## src/rtl/dtcm_ctrl.sv

```systemverilog
// dtcm_ctrl: LSU-side controller for the single-port TCM SRAM.
// Turns a valid/ready load/store request into RAM addr/din/we/wem and returns
// aligned, sign/zero-extended read data on a valid/ready response channel.
// Optional feature macro: DTCM_CTRL_MISALIGN_CHK_EN (flags misaligned half/word
// accesses as errors; when undefined the misaligned low address bits are ignored).
module dtcm_ctrl #(
  parameter int unsigned RAM_DP = 512,
  parameter int unsigned RAM_AW = 9,
  parameter int unsigned AW     = 32
) (
  input  logic              clk,
  input  logic              rst,
  input  logic              req_valid,
  output logic              req_ready,
  input  logic [AW-1:0]     req_addr,
  input  logic              req_wen,
  input  logic [1:0]        req_size,
  input  logic              req_unsigned,
  input  logic [31:0]       req_wdata,
  output logic              rsp_valid,
  input  logic              rsp_ready,
  output logic [31:0]       rsp_rdata,
  output logic              rsp_err,
  output logic [RAM_AW-1:0] ram_addr,
  output logic [31:0]       ram_din,
  output logic              ram_we,
  output logic [3:0]        ram_wem,
  input  logic [31:0]       ram_dout
);

  localparam logic [0:0] StIdle = 1'b0;
  localparam logic [0:0] StRsp  = 1'b1;

  localparam logic [1:0] SzByte = 2'b00;
  localparam logic [1:0] SzHalf = 2'b01;
  localparam logic [1:0] SzWord = 2'b10;

  logic [0:0]        state_q, state_d;
  logic [RAM_AW-1:0] addr_q, addr_d;
  logic              op_q, op_d;    // 1 = store
  logic [1:0]        size_q, size_d;
  logic [1:0]        lane_q, lane_d;
  logic              uns_q, uns_d;
  logic              err_q, err_d;

  logic              accept;
  logic              range_err;
  logic              misalign_err;
  logic              req_err;
  logic [7:0]        byte_sel;
  logic [15:0]       half_sel;

  assign rsp_valid = (state_q == StRsp);
  assign req_ready = !rst && (!rsp_valid || rsp_ready);
  assign accept    = req_valid && req_ready;

  // Any byte beyond the last RAM word is out of range.
  assign range_err = (req_addr >> 2) >= AW'(RAM_DP);

`ifdef DTCM_CTRL_MISALIGN_CHK_EN
  assign misalign_err = ((req_size == SzHalf) && req_addr[0]) ||
                        ((req_size == SzWord) && (req_addr[1:0] != 2'b00));
`else
  assign misalign_err = 1'b0;
`endif

  assign req_err = range_err || (req_size == 2'b11) || misalign_err;

  assign ram_we   = accept && req_wen && !req_err;
  // Outside accept cycles the held address makes the RAM re-read the same word,
  // keeping ram_dout stable while the response is stalled.
  assign ram_addr = accept ? req_addr[RAM_AW+1:2] : addr_q;

  // Store lane steering: replicate data, mask selects the lanes written.
  always_comb begin
    ram_wem = 4'b0000;
    ram_din = 32'h0;
    unique case (req_size)
      SzByte: begin
        ram_wem = 4'b0001 << req_addr[1:0];
        ram_din = {4{req_wdata[7:0]}};
      end
      SzHalf: begin
        ram_wem = req_addr[1] ? 4'b1100 : 4'b0011;
        ram_din = {2{req_wdata[15:0]}};
      end
      SzWord: begin
        ram_wem = 4'b1111;
        ram_din = req_wdata;
      end
      default: begin
        ram_wem = 4'b0000;
        ram_din = 32'h0;
      end
    endcase
  end

  // Next-state: response bookkeeping reloads on every accept.
  always_comb begin
    state_d = state_q;
    addr_d  = addr_q;
    op_d    = op_q;
    size_d  = size_q;
    lane_d  = lane_q;
    uns_d   = uns_q;
    err_d   = err_q;
    if (accept) begin
      state_d = StRsp;
      addr_d  = req_addr[RAM_AW+1:2];
      op_d    = req_wen;
      size_d  = req_size;
      lane_d  = req_addr[1:0];
      uns_d   = req_unsigned;
      err_d   = req_err;
    end else if (rsp_ready) begin
      state_d = StIdle;
    end
  end

  // State registers with synchronous reset; a pending response is dropped.
  always_ff @(posedge clk) begin
    if (rst) begin
      state_q <= StIdle;
      addr_q  <= '0;
      op_q    <= 1'b0;
      size_q  <= 2'b00;
      lane_q  <= 2'b00;
      uns_q   <= 1'b0;
      err_q   <= 1'b0;
    end else begin
      state_q <= state_d;
      addr_q  <= addr_d;
      op_q    <= op_d;
      size_q  <= size_d;
      lane_q  <= lane_d;
      uns_q   <= uns_d;
      err_q   <= err_d;
    end
  end

  // Read data alignment and extension, straight from the RAM output.
  always_comb begin
    unique case (lane_q)
      2'd0:    byte_sel = ram_dout[7:0];
      2'd1:    byte_sel = ram_dout[15:8];
      2'd2:    byte_sel = ram_dout[23:16];
      default: byte_sel = ram_dout[31:24];
    endcase
    half_sel = lane_q[1] ? ram_dout[31:16] : ram_dout[15:0];
    unique case (size_q)
      SzByte:  rsp_rdata = {{24{byte_sel[7] & ~uns_q}}, byte_sel};
      SzHalf:  rsp_rdata = {{16{half_sel[15] & ~uns_q}}, half_sel};
      SzWord:  rsp_rdata = ram_dout;
      default: rsp_rdata = 32'h0;
    endcase
    if (op_q || err_q) begin
      rsp_rdata = 32'h0;
    end
  end

  assign rsp_err = rsp_valid && err_q;

endmodule

```

## config.mk

```make
export PLATFORM = ihp-sg13g2
export DESIGN_NAME = dtcm_ctrl
export DESIGN_NICKNAME = d
export VERILOG_FILES = /design/src/rtl/dtcm_ctrl.sv
export SDC_FILE = /design/constraint.sdc
export NUM_CORES = 1
export LEC_CHECK = 0
export BUFFER_PORTS_ARGS = -buffer_cell sg13g2_buf_2
export CAP_MARGIN = 20
export CORE_AREA = 18 18 115 118
export DETAILED_ROUTE_END_ITERATION = 10
export DIE_AREA = 0 0 133 136
export HOLD_SLACK_MARGIN = 0.05
export PLACE_DENSITY = 0.88
export SKIP_CTS_REPAIR_TIMING = 1
export SYNTH_ARGS = -nofsm -noshare
export SYNTH_HDL_FRONTEND = slang
export SYNTH_SLANG_ARGS = --single-unit
```

## constraint.sdc

```tcl
create_clock -name clk -period 1 [get_ports clk]
set_input_delay 0.1 -clock clk [delete_from_list [all_inputs] [get_ports clk]]
set_output_delay 0.1 -clock clk [all_outputs]
set_load 0.005 [all_outputs]
```

## ihp-sg13g2_excerpts/config.mk

```make
# Some lines of ihp-sg13g2/config.mk
# The design's config.mk overrides what is set with ?=.
export DONT_USE_CELLS += \
sg13g2_lgcp_1 \
sg13g2_sighold \
sg13g2_slgcp_1 \
sg13g2_dfrbp_2
export MIN_ROUTING_LAYER    ?= Metal2
export MAX_ROUTING_LAYER    ?= Metal5
```

## ihp-sg13g2_excerpts/tech.lef

```lef
# Some lines of ihp-sg13g2/lef/sg13g2_tech.lef
LAYER Metal1
  TYPE ROUTING ;
  DIRECTION HORIZONTAL ;
  PITCH 0.42 ;
  WIDTH 0.16 ;
END Metal1
LAYER Metal2
  TYPE ROUTING ;
  DIRECTION VERTICAL ;
  PITCH 0.48 ;
  WIDTH 0.20 ;
END Metal2
LAYER Metal3
  TYPE ROUTING ;
  DIRECTION HORIZONTAL ;
  PITCH 0.42 ;
  WIDTH 0.20 ;
END Metal3
LAYER Metal4
  TYPE ROUTING ;
  DIRECTION VERTICAL ;
  PITCH 0.48 ;
  WIDTH 0.20 ;
END Metal4
LAYER Metal5
  TYPE ROUTING ;
  DIRECTION HORIZONTAL ;
  PITCH 0.42 ;
  WIDTH 0.20 ;
END Metal5
# Some lines of ihp-sg13g2/lef/sg13g2_stdcell.lef
SITE CoreSite
  CLASS CORE ;
  SIZE 0.48 BY 3.78 ;
END CoreSite
```

## ihp-sg13g2_excerpts/setRC.tcl

```tcl
# Some lines of ihp-sg13g2/setRC.tcl
# Resistance in kohm and capacitance in pF, per um of wire. Final timing uses extracted values instead.
set_layer_rc -layer Metal2 -resistance 2.53519E-03 -capacitance 1.69121E-04
set_layer_rc -layer Metal3 -resistance 1.54329E-03 -capacitance 1.82832E-04
set_layer_rc -layer Metal4 -resistance 6.31424E-04 -capacitance 1.66454E-04
set_layer_rc -layer Metal5 -resistance 6.84051E-04 -capacitance 8.57431E-05
set_wire_rc -signal -resistance 2.07259E-03 -capacitance 1.73072E-04
set_wire_rc -clock -resistance 2.48603E-03 -capacitance 1.44812E-04
```

## ihp-sg13g2_excerpts/cells.lib

```liberty
/* Excerpt of the cell library that the flow read, with its values unchanged. Cells: for some kinds
   of gate, the type with the most total area after synthesis of the first run. Some cells of the
   worst setup path after synthesis of the first run are included. Delay tables are given for some
   arcs of that path. Of an arc's conditions, only those that set its delay on the path are kept.
   Further tables are examples, with their first few index points only. Everything else is left out.
   */
/* ihp-sg13g2/lib/sg13g2_stdcell_typ_1p20V_25C.lib */
library (sg13g2_stdcell_typ_1p20V_25C) {
  delay_model : table_lookup;
  capacitive_load_unit (1,pf);
  leakage_power_unit : "1pW";
  time_unit : "1ns";
  voltage_unit : "1V";
  nom_temperature : 25;
  nom_voltage : 1.2;
  operating_conditions (sg13g2_stdcell_typ_1p20V_25C) {
    process : 1;
    temperature : 25;
    voltage : 1.2;
  }
  lu_table_template (TIMING_DELAY_7x7ds1) {
    variable_1 : input_net_transition;
    variable_2 : total_output_net_capacitance;
  }
  power_lut_template (passive_POWER_7x1ds1) {
    variable_1 : input_transition_time;
  }
  cell (sg13g2_a21o_1) {
    area : 12.7008;
    cell_leakage_power : 158.296;
    pin (X) {
      direction : "output";
      function : "((A1*A2)+B1)";
      max_capacitance : 0.3;
      timing () {
        related_pin : "B1";
        timing_sense : positive_unate;
        timing_type : combinational;
        when : "(A1 * !A2)";
        cell_fall (TIMING_DELAY_7x7ds1) {
          index_1 ("0.0186, 0.0966, 0.174, 0.3294, 0.6408, 1.263, 2.5074");
          index_2 ("0.001, 0.0234, 0.039, 0.0648, 0.108, 0.18, 0.3");
          values ( \
            "0.0901402, 0.154753, 0.190701, 0.248833, 0.345181, 0.505336, 0.771759", \
            "0.12255, 0.187535, 0.223801, 0.282021, 0.378277, 0.538487, 0.805015", \
            "0.146158, 0.212662, 0.249121, 0.307515, 0.404032, 0.564307, 0.83072", \
            "0.180788, 0.24963, 0.286374, 0.344934, 0.441959, 0.602351, 0.869126", \
            "0.228856, 0.303456, 0.340949, 0.39918, 0.496167, 0.656833, 0.923722", \
            "0.291131, 0.376099, 0.414691, 0.472539, 0.569275, 0.729958, 0.997325", \
            "0.370661, 0.475097, 0.517637, 0.578478, 0.676273, 0.835808, 1.10286" \
          );
        }
      }
    }
    pin (A1) {
      direction : "input";
      capacitance : 0.00271758;
      rise_capacitance : 0.00270998;
      fall_capacitance : 0.00272519;
    }
    pin (A2) {
      direction : "input";
      capacitance : 0.00280734;
      rise_capacitance : 0.00285139;
      fall_capacitance : 0.00276328;
    }
    pin (B1) {
      direction : "input";
      capacitance : 0.00263163;
      rise_capacitance : 0.00269596;
      fall_capacitance : 0.00256731;
    }
  }
  cell (sg13g2_and2_1) {
    area : 9.072;
    cell_leakage_power : 137.61;
    pin (X) {
      direction : "output";
      function : "(A*B)";
      max_capacitance : 0.3;
    }
    pin (A) {
      direction : "input";
      capacitance : 0.00254256;
      rise_capacitance : 0.00254437;
      fall_capacitance : 0.00254074;
    }
    pin (B) {
      direction : "input";
      capacitance : 0.00253612;
      rise_capacitance : 0.0025895;
      fall_capacitance : 0.00248274;
    }
  }
  cell (sg13g2_buf_8) {
    area : 23.5872;
    pin (X) {
      direction : "output";
      function : "A";
      max_capacitance : 2.4;
      timing () {
        related_pin : "A";
        timing_sense : positive_unate;
        timing_type : combinational;
        cell_fall (TIMING_DELAY_7x7ds1) {
          index_1 ("0.0186, 0.0966, 0.174, 0.3294, 0.6408, 1.263, 2.5074");
          index_2 ("0.001, 0.1872, 0.312, 0.5184, 0.864, 1.44, 2.4");
          values ( \
            "0.0630408, 0.128584, 0.164302, 0.222447, 0.319423, 0.480942, 0.749679", \
            "0.100198, 0.166951, 0.202729, 0.260967, 0.357986, 0.519298, 0.787991", \
            "0.124937, 0.193854, 0.229647, 0.287936, 0.384826, 0.546217, 0.814808", \
            "0.160674, 0.234479, 0.270332, 0.328381, 0.425315, 0.58644, 0.855168", \
            "0.209615, 0.292884, 0.329405, 0.386781, 0.483137, 0.643491, 0.912004", \
            "0.270826, 0.368124, 0.405768, 0.465241, 0.5607, 0.720198, 0.98756", \
            "0.347584, 0.465706, 0.509064, 0.569767, 0.666411, 0.82741, 1.09411" \
          );
        }
      }
    }
    pin (A) {
      direction : "input";
      capacitance : 0.00856578;
      rise_capacitance : 0.00870885;
      fall_capacitance : 0.00842272;
    }
  }
  cell (sg13g2_dfrbpq_1) {
    area : 48.9888;
    cell_leakage_power : 510.516;
    pin (Q) {
      direction : "output";
      function : "IQ";
      max_capacitance : 0.3;
    }
    pin (CLK) {
      direction : "input";
      capacitance : 0.00276968;
      rise_capacitance : 0.00296935;
      fall_capacitance : 0.00253673;
      internal_power () {
        rise_power (passive_POWER_7x1ds1) {
          index_1 ("0.0186, 0.0966, 0.174");
          values ( \
            "0.0110468, 0.0106605, 0.0106869" \
          );
        }
      }
    }
    pin (D) {
      direction : "input";
      capacitance : 0.00141962;
      rise_capacitance : 0.00140953;
      fall_capacitance : 0.00142972;
    }
    pin (RESET_B) {
      direction : "input";
      capacitance : 0.00508666;
      rise_capacitance : 0.00509659;
      fall_capacitance : 0.00507838;
    }
    ff (IQ,IQN) {
      clear : "RESET_B'";
      clocked_on : "CLK";
      next_state : "D";
    }
  }
  cell (sg13g2_mux2_1) {
    area : 18.144;
    cell_leakage_power : 246.339;
    pin (X) {
      direction : "output";
      function : "(!S*A0)+(S*A1)";
      max_capacitance : 0.3;
      timing () {
        related_pin : "S";
        timing_sense : negative_unate;
        timing_type : combinational;
        when : "(A0 * !A1)";
        cell_fall (TIMING_DELAY_7x7ds1) {
          index_1 ("0.0186, 0.0966, 0.174, 0.3294, 0.6408, 1.263, 2.5074");
          index_2 ("0.001, 0.0234, 0.039, 0.0648, 0.108, 0.18, 0.3");
          values ( \
            "0.138607, 0.204684, 0.240811, 0.299048, 0.395457, 0.555442, 0.821987", \
            "0.171992, 0.237997, 0.274246, 0.332492, 0.428918, 0.58914, 0.855724", \
            "0.193266, 0.259153, 0.295551, 0.353757, 0.450214, 0.610351, 0.876965", \
            "0.223782, 0.289763, 0.326061, 0.384371, 0.480781, 0.640974, 0.90745", \
            "0.268417, 0.334422, 0.370815, 0.429111, 0.525507, 0.685743, 0.952196", \
            "0.330238, 0.396961, 0.433315, 0.491585, 0.588106, 0.748273, 1.01484", \
            "0.412935, 0.481315, 0.517845, 0.576458, 0.672935, 0.833431, 1.0999" \
          );
        }
      }
    }
    pin (A0) {
      direction : "input";
      capacitance : 0.00278055;
      rise_capacitance : 0.00282301;
      fall_capacitance : 0.00273808;
    }
    pin (A1) {
      direction : "input";
      capacitance : 0.00288461;
      rise_capacitance : 0.0029269;
      fall_capacitance : 0.00284232;
    }
    pin (S) {
      direction : "input";
      capacitance : 0.00505031;
      rise_capacitance : 0.00509659;
      fall_capacitance : 0.00500403;
    }
  }
  cell (sg13g2_nand2_1) {
    area : 7.2576;
    cell_leakage_power : 81.2456;
    pin (Y) {
      direction : "output";
      function : "!(A*B)";
      max_capacitance : 0.3;
    }
    pin (A) {
      direction : "input";
      capacitance : 0.00288593;
      rise_capacitance : 0.00292764;
      fall_capacitance : 0.00284422;
    }
    pin (B) {
      direction : "input";
      capacitance : 0.00297812;
      rise_capacitance : 0.00309603;
      fall_capacitance : 0.0028602;
    }
  }
}
```

# Word level (Yosys, flattened, before mapping)
# Index checks and enable logic that the tools add are counted.
dict set report totals {
  inputBits 104
  word_cells 44
  register_bits 17
  out_inout_bits 81
}
dict set report op_classes {
  bitwise 3
  n_mux 10
  shift 1
  n_reduce_logical 15
  order_cmp 1
  n_eq_ne 7
}
# operator n
set ops {}
lappend ops {{$pmux W32 S3} 2}
lappend ops {{$mux W32} 1}
lappend ops {{$ge A30 B10 Y1 const B} 1}
lappend ops {{$pmux W8 S3} 1}
lappend ops {{$mux W16} 1}
lappend ops {{$pmux W4 S3} 1}
lappend ops {{$mux W9} 1}
lappend ops {{$eq A2 B2 Y1 const B} 4}
lappend ops {{$eq A2 B1 Y1 const B} 3}
lappend ops {{$logic_not A2 Y1} 3}
lappend ops {{$logic_and A1 B1 Y1} 5}
lappend ops {{$mux W4} 1}
lappend ops {{$shl A1 B2 Y4 const A} 1}
lappend ops {{$logic_not A1 Y1} 3}
lappend ops {{$logic_or A1 B1 Y1} 3}
lappend ops {{$and A1 B1 Y1} 2}
lappend ops {{$mux W1} 2}
lappend ops {{$reduce_bool A2 Y1} 1}
lappend ops {{$not A1 Y1} 1}

# Logic depth before layout (Yosys ltp)
# Gate-level depths: netlist of the first run.
dict set report depth {
  depth_word 6
  ltp_mapped 7
  mapped_depth_nobuf 4
}

# Worst setup path before layout of the first run
# OpenSTA, ideal clock, no wires.
dict set report synth_path {
  kind {register to output}
  startpoint {register lane_q[0]}
  endpoint {output rsp_rdata[21]}
  stages_incl_launch_ff 7
  arrival_ps 866
  setup_slack_ps 34
  t_required_ps 900
  path_cell_list {dfrbpq_1 mux2_1 nand3b_1 and4_1 buf_8 buf_16 a21o_1}
}
dict set report synth_via {
  elab_chain_len 5
}
# item line_no
set synth_lines {}
lappend synth_lines {{start: declaration} 42} ;# logic [1:0] lane_q, lane_d;
lappend synth_lines {{start signal: assignment} 135} ;# lane_q <= lane_d;
lappend synth_lines {{$eq A2 B2 Y1 (tied with other cells)} 143} ;# unique case (lane_q)
lappend synth_lines {{$pmux W8 S3 (*)} 143}
lappend synth_lines {{$and A1 B1 Y1 (*)} 151} ;# SzByte: rsp_rdata = {{24{byte_sel[7] & ~uns_q}}, byte_sel};
lappend synth_lines {{$pmux W32 S3 (*)} 150} ;# unique case (size_q)
lappend synth_lines {{$mux W32 (*)} 156} ;# if (op_q || err_q) begin
lappend synth_lines {{end: declaration} 22} ;# output logic [31:0] rsp_rdata,
# Every way passes the cells marked *; elsewhere a longest branch is shown, timed or not.

# Worst setup path in the final report of the first run
dict set report layout_path {
  startpoint {register lane_q[0]}
  endpoint {output rsp_rdata[17]}
}
# The elaborated chain is that of the path after synthesis.

# Cells and area after synthesis of the first run, for the excerpt's cell types
# lib_cell n area_um2
set synth_cell_usage {}
lappend synth_cell_usage {dfrbpq_1 17 832.8}
lappend synth_cell_usage {a21o_1 34 431.8}
lappend synth_cell_usage {mux2_1 13 235.9}
lappend synth_cell_usage {nand2_1 27 196.0}
lappend synth_cell_usage {and2_1 20 181.4}
lappend synth_cell_usage {buf_8 4 94.3}
lappend synth_cell_usage {{other types (23)} 148 1457.9}
lappend synth_cell_usage {{all cells} 263 3430.1}

# Slew, load and delay along the worst setup path after synthesis of the first run
# OpenSTA, ideal clock, no wires.
dict set report synth_launch {
  kind {register to output}
  launch_clock_arrival_ns 0.0000
}
# lib_cell arc edge_in_out input_transition_ns fanout output_load_pF cell_delay_ns
set synth_path_arcs {}
lappend synth_path_arcs {dfrbpq_1 CLK->Q rise->rise 0.0000 6 0.0186 0.1985}
lappend synth_path_arcs {mux2_1 S->X rise->fall 0.0847 2 0.0044 0.1769}
lappend synth_path_arcs {nand3b_1 A_N->Y fall->fall 0.0387 2 0.0053 0.1107}
lappend synth_path_arcs {and4_1 C->X fall->fall 0.0747 1 0.0084 0.1204}
lappend synth_path_arcs {buf_8 A->X fall->fall 0.0401 7 0.0322 0.0843}
lappend synth_path_arcs {buf_16 A->X fall->fall 0.0282 10 0.0257 0.0721}
lappend synth_path_arcs {a21o_1 B1->X fall->fall 0.0211 1 0.0050 0.1027}
dict set report synth_capture {
  arrival_ns 0.8657
  t_required_ns 0.9000
  setup_slack_ns 0.0343
}

==> results of run 1 <==
==> cells by family after synthesis <==
| kind of cell | count (synthesis) |
|---|---|
| compound gates | 94 |
| buf+inv | 32 |
| flops | 17 |
| mux | 18 |
| other cells | 1 |
| simple gates | 101 |
==> sequential cells by signal (all words and copies together) (netlist names) <==
register   cells
lane_q         2
op_q           1
addr_q         9
size_q         2
uns_q          1
rsp_valid      1
err_q          1
==> cell usage after synthesis (all sizes together), types with 8 or more instances <==
master | instances | share of area [%]
a21o | 34 | 13
a21oi | 28 | 7.4
nand2 | 27 | 5.7
a22oi | 24 | 7.6
and2 | 20 | 5.3
buf | 18 | 7.3
mux2 | 18 | 9.8
dfrbpq | 17 | 24
inv | 14 | 2.2
nand2b | 14 | 3.7
nor2 | 11 | 2.4
nor3 | 9 | 3.0
o21ai | 8 | 2.1
==> tightest hold or removal path, delay by kind of cell <==
kind	cells	cell delay (ns)
and+or+nand+nor	1	0.03
AOI/OAI and AO/OA	1	0.04
buffers and inverters	1	0.06
==> per-layer routing <==
metal | share of wire (%) | wire length [µm] | global-route usage, % | vias up
Metal4 | 2.7 | 362 | 0 | 0
Metal2 | 47 | 6330 | 20.6 | 1242
Metal5 | 0 | 0 | 0 | -
Metal3 | 51 | 6830 | 16.6 | 72
Metal1 | - | - | - | 1439
==> final cells by class <==
class / count / area share [%]
clock inverter: 3 / 0.271
clock buffer: 5 / 1.20
tie: 17 / 2.04
multi-input combinational: 213 / 39.8
timing repair buffer: 249 / 41.5
inverter: 14 / 1.26
sequential: 17 / 13.9
==> how the worst min path moves through the flow <==
stage	start	end	slack, ns	cells past startpoint
6_report	req_unsigned	uns_q	0.08	3
5_1_grt	req_unsigned	uns_q	0.07	3
4_1_cts	req_unsigned	uns_q	0.08	3
3_5_place_dp	req_unsigned	uns_q	0.27	3
3_3_place_gp	req_unsigned	uns_q	0.27	3
2_1_floorplan	rst	op_q	0.15	1
==> power by group through the flow <==
| stage | clock [mW] | combinational (mW) | sequential [mW] |
|---|---|---|---|
| 2_1_floorplan | 0 | 0.466 | 0.985 |
| 3_3_place_gp | 0 | 0.933 | 0.988 |
| 4_1_cts | 0.356 | 0.967 | 0.980 |
| 6_report | 0.349 | 1.16 | 0.986 |
| 5_1_grt | 0.383 | 1.24 | 0.989 |
| 3_5_place_dp | 0 | 0.963 | 0.990 |
==> stage by stage <==
| step | worst slack [ns] | setup TNS (ns) | hold WS (ns) | utilization [%] | area [µm²] |
|---|---|---|---|---|---|
| 2_1_floorplan | 0.0343 | 0 | 0.153 | - | 3550 |
| 3_3_place_gp | -0.0149 | -0.0879 | 0.265 | 56.3 | 5340 |
| 3_5_place_dp | -0.0893 | -1.21 | 0.270 | 56.3 | 5340 |
| 4_1_cts | -0.295 | -8.73 | 0.0765 | 57.3 | 5430 |
| 5_1_grt | -0.304 | -9.89 | 0.0723 | 63.7 | 6040 |
| 6_report | -0.239 | -7.06 | 0.0786 | 63.7 | 6040 |
==> out/qor.txt, run 1 <==
Status - finished, violations left
Failing checks - setup timing
Hold Vio Cnt, Final - 0
Global placer's final weighted congestion - 0.633
Ports - 185
Final setup fails - 43
Initial core utilization - 36.2%
CTS Buf Count - 5
Vias per inst - 5.31
Mean Syn Cell Area - 13.0 µm²
Comb power frac - 46.4%
Setup repair after global routing missed its margin - true
Total stage count of the critical path - 7
Min Clock Period, post-route - 1.24 ns
# port buffers - 184
Clock Power Share - 14.0%
R2R setup slack - -0.01 ns
Xor and xnor area share after synthesis - 0%
FF+latch area - 842 µm²
Largest family of logic cells by synthesized area - compound AO/OA/AOI/OAI gates
Buffer depth of the longest clock path - 2
Setup crit end - rsp_rdata[17]
Multi-input gate area - 0.00240 mm²
Most frequent cells in the layout - buf_2, buf_1, a21o_1
Max-fanout violation count - 0
GR Util All Layers - 9.17%
Worst-Skew Late Latency - 0.18 ns
Critical Path Max Stage Delay - 0.23 ns
Worst Setup SP - lane_q[0]
P per Cell Area - 413 mW/mm²
Static Leak - 268 nW
Compound-Gate Fraction of Synth Area - 29.7%
Layout cell share with drive strength beyond 1 - 51.2%
Wire per inst - 26.1 µm
Area Growth Syn to Fin - 75.9%
Worst r2r src - rsp_valid
N_taps - 0
Class of the worst hold path - in -> reg
Max-slew violations - 0
Post-Synthesis Cells - 263
Crit end category - output pin
First-pass GRT wire length - 18400 µm
Mux contribution to synthesized area - 9.79%
Fmax achieved - 807 MHz
WS Path Type - reg -> out
FF+latch count, synth - 17
Switch share - 27.5%
Post-DP HPWL - 11300 µm
Vias in the first global route - 2710
Power, Total - 2.49 mW
Total wire length - 13500 µm
N_diodes - 0
Die ar. - 0.0181 mm²
Drt pass-1 iters - 4
Most common cell after layout, fill and taps aside - buf_2
Netlist cell types - 29
R2R Path End - addr_q[5]
Register area share after synthesis - 24.3%
Synthesis Warnings - 1
Total grt overflow - 0
Buf+Inv Stages, Crit Path - 3
Clk sinks - 17
Net load switching power - 0.686 mW
Dpl cells - 487
Die Wd - 133 µm
Setup ws final - -0.239 ns
Highest-delay cell along the critical path - and4_2
CP Cell Sequence - buf_1 > nor2b_1 > o21ai_1 > and4_2 > buf_8 > a21o_1 > buf_2
Measured slew at the worst slew-check pin - 0.166 ns
Max transition margin - 93.4%
Simple-gate area share of the yosys netlist - 26.5%
Clock root buffer - buf_4
Num rows - 26
Top_reg_cell synth - dfrbpq_1
Reg2Reg Depth - 6
Worst-path maximum fanout - 8
Crit share post-route - 124%
Post-Syn Area - 0.00343 mm²
Antenna Violating Nets Remaining - 0
Sequential share of power - 39.6%
VDD IR-drop max - 4.63 mV
Critical Path AT - 1.14 ns
Initial DRC count - 181
Required time of the critical path - 0.90 ns
Largest net degree at the start of global routing - 9
Vias - 2753
CTS tree - built
Core ar. - 0.00948 mm²
Setup Skew - 0.00151 ns
Pint - 1.81 mW
Clk pin slew, worst setup/hold paths - 0.04 ns
Die Ht - 136 µm
H-tree Lvls - 2
CP top delay family - simple AND/OR/NAND/NOR gates
DRC viols - 0
Initial antenna violation count - 0
Finished Layout Cells - 518
Max Cap Viol - 0
Fill count - 497
Layout Nets - 621
CP Launch Type - register
Note: power is estimated with default switching activity, not from simulation.
==> run 2: changes to the inputs <==
--- a/config.mk
+++ b/config.mk
@@ -6,12 +6,11 @@
 export NUM_CORES = 1
 export LEC_CHECK = 0
 export BUFFER_PORTS_ARGS = -buffer_cell sg13g2_buf_2
-export CAP_MARGIN = 20
 export CORE_AREA = 18 18 115 118
 export DETAILED_ROUTE_END_ITERATION = 10
 export DIE_AREA = 0 0 133 136
 export HOLD_SLACK_MARGIN = 0.05
-export PLACE_DENSITY = 0.88
+export PLACE_DENSITY = 0.79
 export SKIP_CTS_REPAIR_TIMING = 1
 export SYNTH_ARGS = -nofsm -noshare
 export SYNTH_HDL_FRONTEND = slang
==> run 2 against run 1 <==
- the run still ends with setup timing unresolved
- worst setup slack lost 0.037 ns
- via count shrank 1.1%
- clock power grew 2%
- global-route usage shrank 0.074 points
- cell count shrank 1.5%
- clock skew grew 0.0043 ns
- utilization shrank 3.2 points
- worst hold slack gained 0.013 ns
- largest power group unchanged
==> out/qor.txt, run 2 (synthesis results as in run 1) <==
Die Wd - 133 µm (unchanged)
First-pass GRT wire length - 18400 µm (about the same)
Highest-delay cell along the critical path - and4_2 (unchanged)
Initial core utilization - 36.2% (unchanged)
Power, Total - 2.42 mW (was 2.49 mW)
Wire per inst - 25.5 µm (was 26.1 µm)
Crit end category - output pin (unchanged)
P per Cell Area - 421 mW/mm² (was 413 mW/mm²)
Die ar. - 0.0181 mm² (unchanged)
Buffer depth of the longest clock path - 2 (unchanged)
Max Cap Viol - 0 (unchanged)
Max FFs per register - 9 (unchanged)
Most common cell after layout, fill and taps aside - buf_2 (unchanged)
Drt pass-1 iters - 4 (unchanged)
Clock root buffer - buf_4 (unchanged)
Fmax achieved - 783 MHz (was 807 MHz)
Antenna Violating Nets Remaining - 0 (unchanged)
Largest net degree at the start of global routing - 9 (unchanged)
Num rows - 26 (unchanged)
Min Clock Period, post-route - 1.28 ns (was 1.24 ns)
Clk sinks - 17 (unchanged)
Ports - 185 (unchanged)
DP Area - 0.00533 mm² (was 0.00534 mm²)
Setup ws final - -0.277 ns (was -0.239 ns)
CTS tree - built (unchanged)
Failing checks - setup timing (unchanged)
Vias per inst - 5.34 (was 5.31)
CTS Buf Count - 5 (unchanged)
Status - finished, violations left (unchanged)
Fin util - 60.5% (was 63.7%)
Max-fanout violation count - 0 (unchanged)
Measured slew at the worst slew-check pin - 0.200 ns (was 0.166 ns)
Global placer's final weighted congestion - 0.666 (was 0.633)
Most frequent cells in the layout - buf_2, a21o_1, buf_1 (was buf_2, buf_1, a21o_1)
CP Cell Sequence - buf_2 > nor2b_2 > o21ai_1 > and4_2 > buf_8 > a21o_1 > buf_2 (was buf_1 > nor2b_1 > o21ai_1 > and4_2 > buf_8 > a21o_1 > buf_2)
Layout Nets - 613 (was 621)
FF+latch area - 842 µm² (unchanged)
Multi-input gate area - 0.00233 mm² (was 0.00240 mm²)
Largest Register - addr_q (unchanged)
CP top delay family - simple AND/OR/NAND/NOR gates (unchanged)
Worst-path maximum fanout - 8 (unchanged)
GR Util All Layers - 9.10% (was 9.17%)
Post-DP HPWL - 11100 µm (was 11300 µm)
Worst-Skew Late Latency - 0.18 ns (about the same)
Total wire length - 13000 µm (was 13500 µm)
Vias - 2722 (was 2753)
VDD IR-drop max - 3.86 mV (was 4.63 mV)
CP Launch Type - register (unchanged)
Core ar. - 0.00948 mm² (unchanged)
Area Growth Syn to Fin - 67.1% (was 75.9%)
Static Leak - 277 nW (was 268 nW)
Max-slew violations - 0 (unchanged)
WS Path Type - reg -> out (unchanged)
# port buffers - 184 (unchanged)
N_taps - 0 (unchanged)
Final setup fails - 45 (was 43)
Die Ht - 136 µm (unchanged)
Post-route cell area - 0.00573 mm² (was 0.00604 mm²)
Layout cell share with drive strength beyond 1 - 47.8% (was 51.2%)
Top flop regs - addr_q (9), lane_q (2), size_q (2) (unchanged)
Initial DRC count - 183 (was 181)
Crit share post-route - 128% (was 124%)
H-tree Lvls - 2 (unchanged)
Class of the worst hold path - in -> reg (unchanged)
Vias in the first global route - 2696 (was 2710)
Max transition margin - 92.0% (was 93.4%)
Critical Path Max Stage Delay - 0.25 ns (was 0.23 ns)
Clk pin slew, worst setup/hold paths - 0.04 ns (about the same)
Initial antenna violation count - 0 (unchanged)
Buf+Inv Stages, Crit Path - 3 (unchanged)
DRC viols - 0 (unchanged)
CP dominant cell by count - buf_2
Setup repair after global routing missed its margin - true (unchanged)
Required time of the critical path - 0.90 ns (about the same)
Critical Path AT - 1.18 ns (was 1.14 ns)
Setup Skew - 0.00577 ns (was 0.00151 ns)
N_diodes - 0 (unchanged)
Fill count - 531 (was 497)
Hold Vio Cnt, Final - 0 (unchanged)
Total grt overflow - 0 (unchanged)
run 2: cell types whose count changed in the layout (fill, tap and decap cells not counted), sizes merged:
cell / previous run / this run
buf: 254 / 246
run 2: final timing paths:
path | cells after the start | startpoint | end | slack (ns)
worst max-delay path | 7 | lane_q[0] | rsp_rdata[22] | -0.28
worst min-delay path | 3 | req_unsigned | uns_q | 0.09
worst max register to register | 7 | rsp_valid | addr_q[1] | -0.06
worst min register to register | 2 | op_q | op_q | 0.34
run 2: final cells by class:
cell class                 instances  share of cell area, %
multi-input combinational        213                   40.7
timing repair buffer             241                   39.6
sequential                        17                   14.7
tie                               17                   2.15
inverter                          14                   1.33
clock buffer                       5                   1.27
clock inverter                     3                  0.285
run 2: stage by stage:
step	TNS [ns]	hold WS [ns]	cells	worst slack, ns
global route	-10.77	0.0983	510	-0.330
global placement	-0.0209	0.265	487	-0.00378
finish	-7.84	0.0915	510	-0.277
CTS	-8.95	0.0886	495	-0.282
floorplan	0	0.153	279	0.0343
detailed placement	-1.13	0.280	487	-0.0762
run 2: layer usage:
layer,global-route usage (%),vias up,wire (µm)
Metal5,0,-,0
Metal1,-,1420,-
Metal4,0,0,199
Metal2,21.3,1245,6280
Metal3,15.7,57,6530
run 2: worst min-delay path, stage by stage:
cell and delay [ns]:
buf_2 0.06, nand2_1 0.03, o21ai_1 0.05
run 2: report_power, final:
part	total (mW)	switching, mW	internal (mW)
Clock	0.357	0.165	0.193
Sequential	0.986	0.0174	0.969
Combinational	1.07	0.484	0.588
Total	2.42	0.666	1.75
==> run 3: changes to the inputs <==
--- a/config.mk
+++ b/config.mk
@@ -11,6 +11,7 @@
 export DIE_AREA = 0 0 133 136
 export HOLD_SLACK_MARGIN = 0.05
 export PLACE_DENSITY = 0.79
+export REMOVE_ABC_BUFFERS = 1
 export SKIP_CTS_REPAIR_TIMING = 1
 export SYNTH_ARGS = -nofsm -noshare
 export SYNTH_HDL_FRONTEND = slang
==> run 3 against run 2 <==
- clock skew is 0.0041 ns lower
- critical path type unchanged
- the flow still finishes with violations (setup timing)
- first-iteration DRC count increased by 5.5%
- via count down 2.1%
- non-clock buffer count fell by 2
- maximum frequency rose by 4.0%
- critical endpoint is now rsp_rdata[21]
==> out/qor.txt, run 3 (synthesis results as in run 1) <==
Ports - 185 (unchanged)
Antenna Violating Nets Remaining - 0 (unchanged)
Setup repair after global routing missed its margin - true (unchanged)
CP top delay family - simple AND/OR/NAND/NOR gates (unchanged)
Worst-Skew Late Latency - 0.18 ns (about the same)
Status - finished, violations left (unchanged)
Failing checks - setup timing (unchanged)
Required time of the critical path - 0.90 ns (about the same)
Worst hold endpoint - uns_q (unchanged)
VDD IR-drop max - 3.06 mV (was 3.86 mV)
Max-slew violations - 0 (unchanged)
Metal2 usage - 20.9% (was 21.3%)
Setup Skew - 0.00164 ns (was 0.00577 ns)
Crit end category - output pin (unchanged)
Initial antenna violation count - 0 (unchanged)
Largest Register - addr_q (unchanged)
Reg2Reg Depth - 6 (was 7)
Max FFs per register - 9 (unchanged)
First-pass GRT wire length - 17900 µm (was 18400 µm)
Layout Nets - 611 (was 613)
P per Cell Area - 418 mW/mm² (was 421 mW/mm²)
Pre-CTS setup slack - -0.0366 ns (was -0.0762 ns)
Worst-path maximum fanout - 8 (unchanged)
Vias per inst - 5.25 (was 5.34)
Static Leak - 276 nW (was 277 nW)
Max Cap Viol - 0 (unchanged)
GRT Metal3 Usage - 15.4% (was 15.7%)
N_taps - 0 (unchanged)
WS Path Type - reg -> out (unchanged)
Clk sinks - 17 (unchanged)
Cells on Worst Hold Path - 3 (unchanged)
R2R Path End - addr_q[4] (was addr_q[1])
Buf+Inv Stages, Crit Path - 2 (was 3)
R2R setup slack - 0 ns (was -0.06 ns)
Critical Path AT - 1.13 ns (was 1.18 ns)
CP Launch Type - register (unchanged)
Most Crowded Layer GR - Metal2 (unchanged)
Most common cell after layout, fill and taps aside - buf_2 (unchanged)
Worst r2r src - rsp_valid (unchanged)
Buffer depth of the longest clock path - 2 (unchanged)
# port buffers - 184 (unchanged)
Layout cell share with drive strength beyond 1 - 46.9% (was 47.8%)
Final setup fails - 42 (was 45)
Max transition margin - 92.2% (was 92.0%)
Post-DP HPWL - 11000 µm (was 11100 µm)
Metal4 Usage GRT - 0.0271% (was 0%)
Most frequent cells in the layout - buf_2, buf_1, a21o_1 (was buf_2, a21o_1, buf_1)
Largest net degree at the start of global routing - 9 (unchanged)
Dpl cells - 490 (was 487)
GR Util All Layers - 8.91% (was 9.10%)
Initial core utilization - 36.2% (unchanged)
Crit share post-route - 123% (was 128%)
Highest-delay cell along the critical path - dfrbpq_2 (was and4_2)
Fmax achieved - 815 MHz (was 783 MHz)
Num rows - 26 (unchanged)
Die Wd - 133 µm (unchanged)
Initial DRC count - 193 (was 183)
N_diodes - 0 (unchanged)
Clock root buffer - buf_4 (unchanged)
Total grt overflow - 0 (unchanged)
Drt pass-1 iters - 4 (unchanged)
H-tree Lvls - 2 (unchanged)
Global placer's final weighted congestion - 0.633 (was 0.666)
Class of the worst hold path - in -> reg (unchanged)
Die Ht - 136 µm (unchanged)
Setup ws final - -0.228 ns (was -0.277 ns)
Total wire length - 12700 µm (was 13000 µm)
CTS Buf Count - 5 (unchanged)
DRC viols - 0 (unchanged)
Finished Layout Cells - 508 (was 510)
Core ar. - 0.00948 mm² (unchanged)
Fill count - 541 (was 531)
CP Cell Sequence - mux2_1 > nand3b_1 > and4_2 > buf_8 > a21o_1 > buf_2 (was buf_2 > nor2b_2 > o21ai_1 > and4_2 > buf_8 > a21o_1 > buf_2)
Wire per inst - 24.9 µm (was 25.5 µm)
Top flop regs - addr_q (9), lane_q (2), size_q (2) (unchanged)
Critical Path Max Stage Delay - 0.20 ns (was 0.25 ns)
Area Growth Syn to Fin - 67.3% (was 67.1%)
Vias in the first global route - 2697 (was 2696)
Measured slew at the worst slew-check pin - 0.195 ns (was 0.200 ns)
Max-fanout violation count - 0 (unchanged)
Vias - 2666 (was 2722)
Min Clock Period, post-route - 1.23 ns (was 1.28 ns)
Die ar. - 0.0181 mm² (unchanged)
Hold Path Origin - req_unsigned (unchanged)
Hold Vio Cnt, Final - 0 (unchanged)
CTS tree - built (unchanged)
Clk pin slew, worst setup/hold paths - 0.04 ns (about the same)
-- run 3: changes by cell type in the layout (fill, tap and decap cells not counted), sizes merged --
cell,change
buf,-2
-- run 3: cell type report --
class	count	area, µm²	area share [%]
inverter	14	76.2	1.33
tie	17	123	2.15
timing repair buffer	239	2280	39.7
multi-input combinational	213	2330	40.6
clock inverter	3	16.3	0.284
clock buffer	5	72.6	1.26
sequential	17	840	14.6
-- run 3: worst max-delay path by stage --
stage	startpoint	endpoint	slack, ns	cells past startpoint
CTS	lane_q[0]	rsp_rdata[24]	-0.24	6
global placement	lane_q[0]	rsp_rdata[29]	0.002	6
global route	lane_q[0]	rsp_rdata[24]	-0.28	6
floorplan	rsp_valid	addr_q[3]	-0.19	4
detailed placement	lane_q[0]	rsp_rdata[24]	-0.04	6
finish	lane_q[0]	rsp_rdata[21]	-0.23	6
-- run 3: worst min-delay path, cell delays in order --
cell,delay (ns)
buf_2,0.06
nand2_1,0.03
o21ai_1,0.04
-- run 3: stage by stage --
stage	power (mW)	area (µm²)	setup TNS (ns)	util [%]	hold slack [ns]
floorplan	1.37	3300	-4.04	-	0.153
global placement	1.93	5350	0	56.4	0.264
detailed placement	1.95	5350	-0.474	56.4	0.269
CTS	2.31	5440	-7.60	57.4	0.0775
global route	2.53	5740	-9.78	60.5	0.0831
finish	2.40	5740	-6.65	60.5	0.0817
-- run 3: report_power, final --
group	total, mW	switching [mW]	internal, mW
Sequential	0.986	0.0171	0.968
Combinational	1.06	0.476	0.588
Clock	0.350	0.157	0.192
-- run 3: routing by layer --
metal   vias up  wire (µm)
Metal1     1412          -
Metal2     1181       6010
Metal3       73       6370
Metal4        0        292
Metal5        -          0
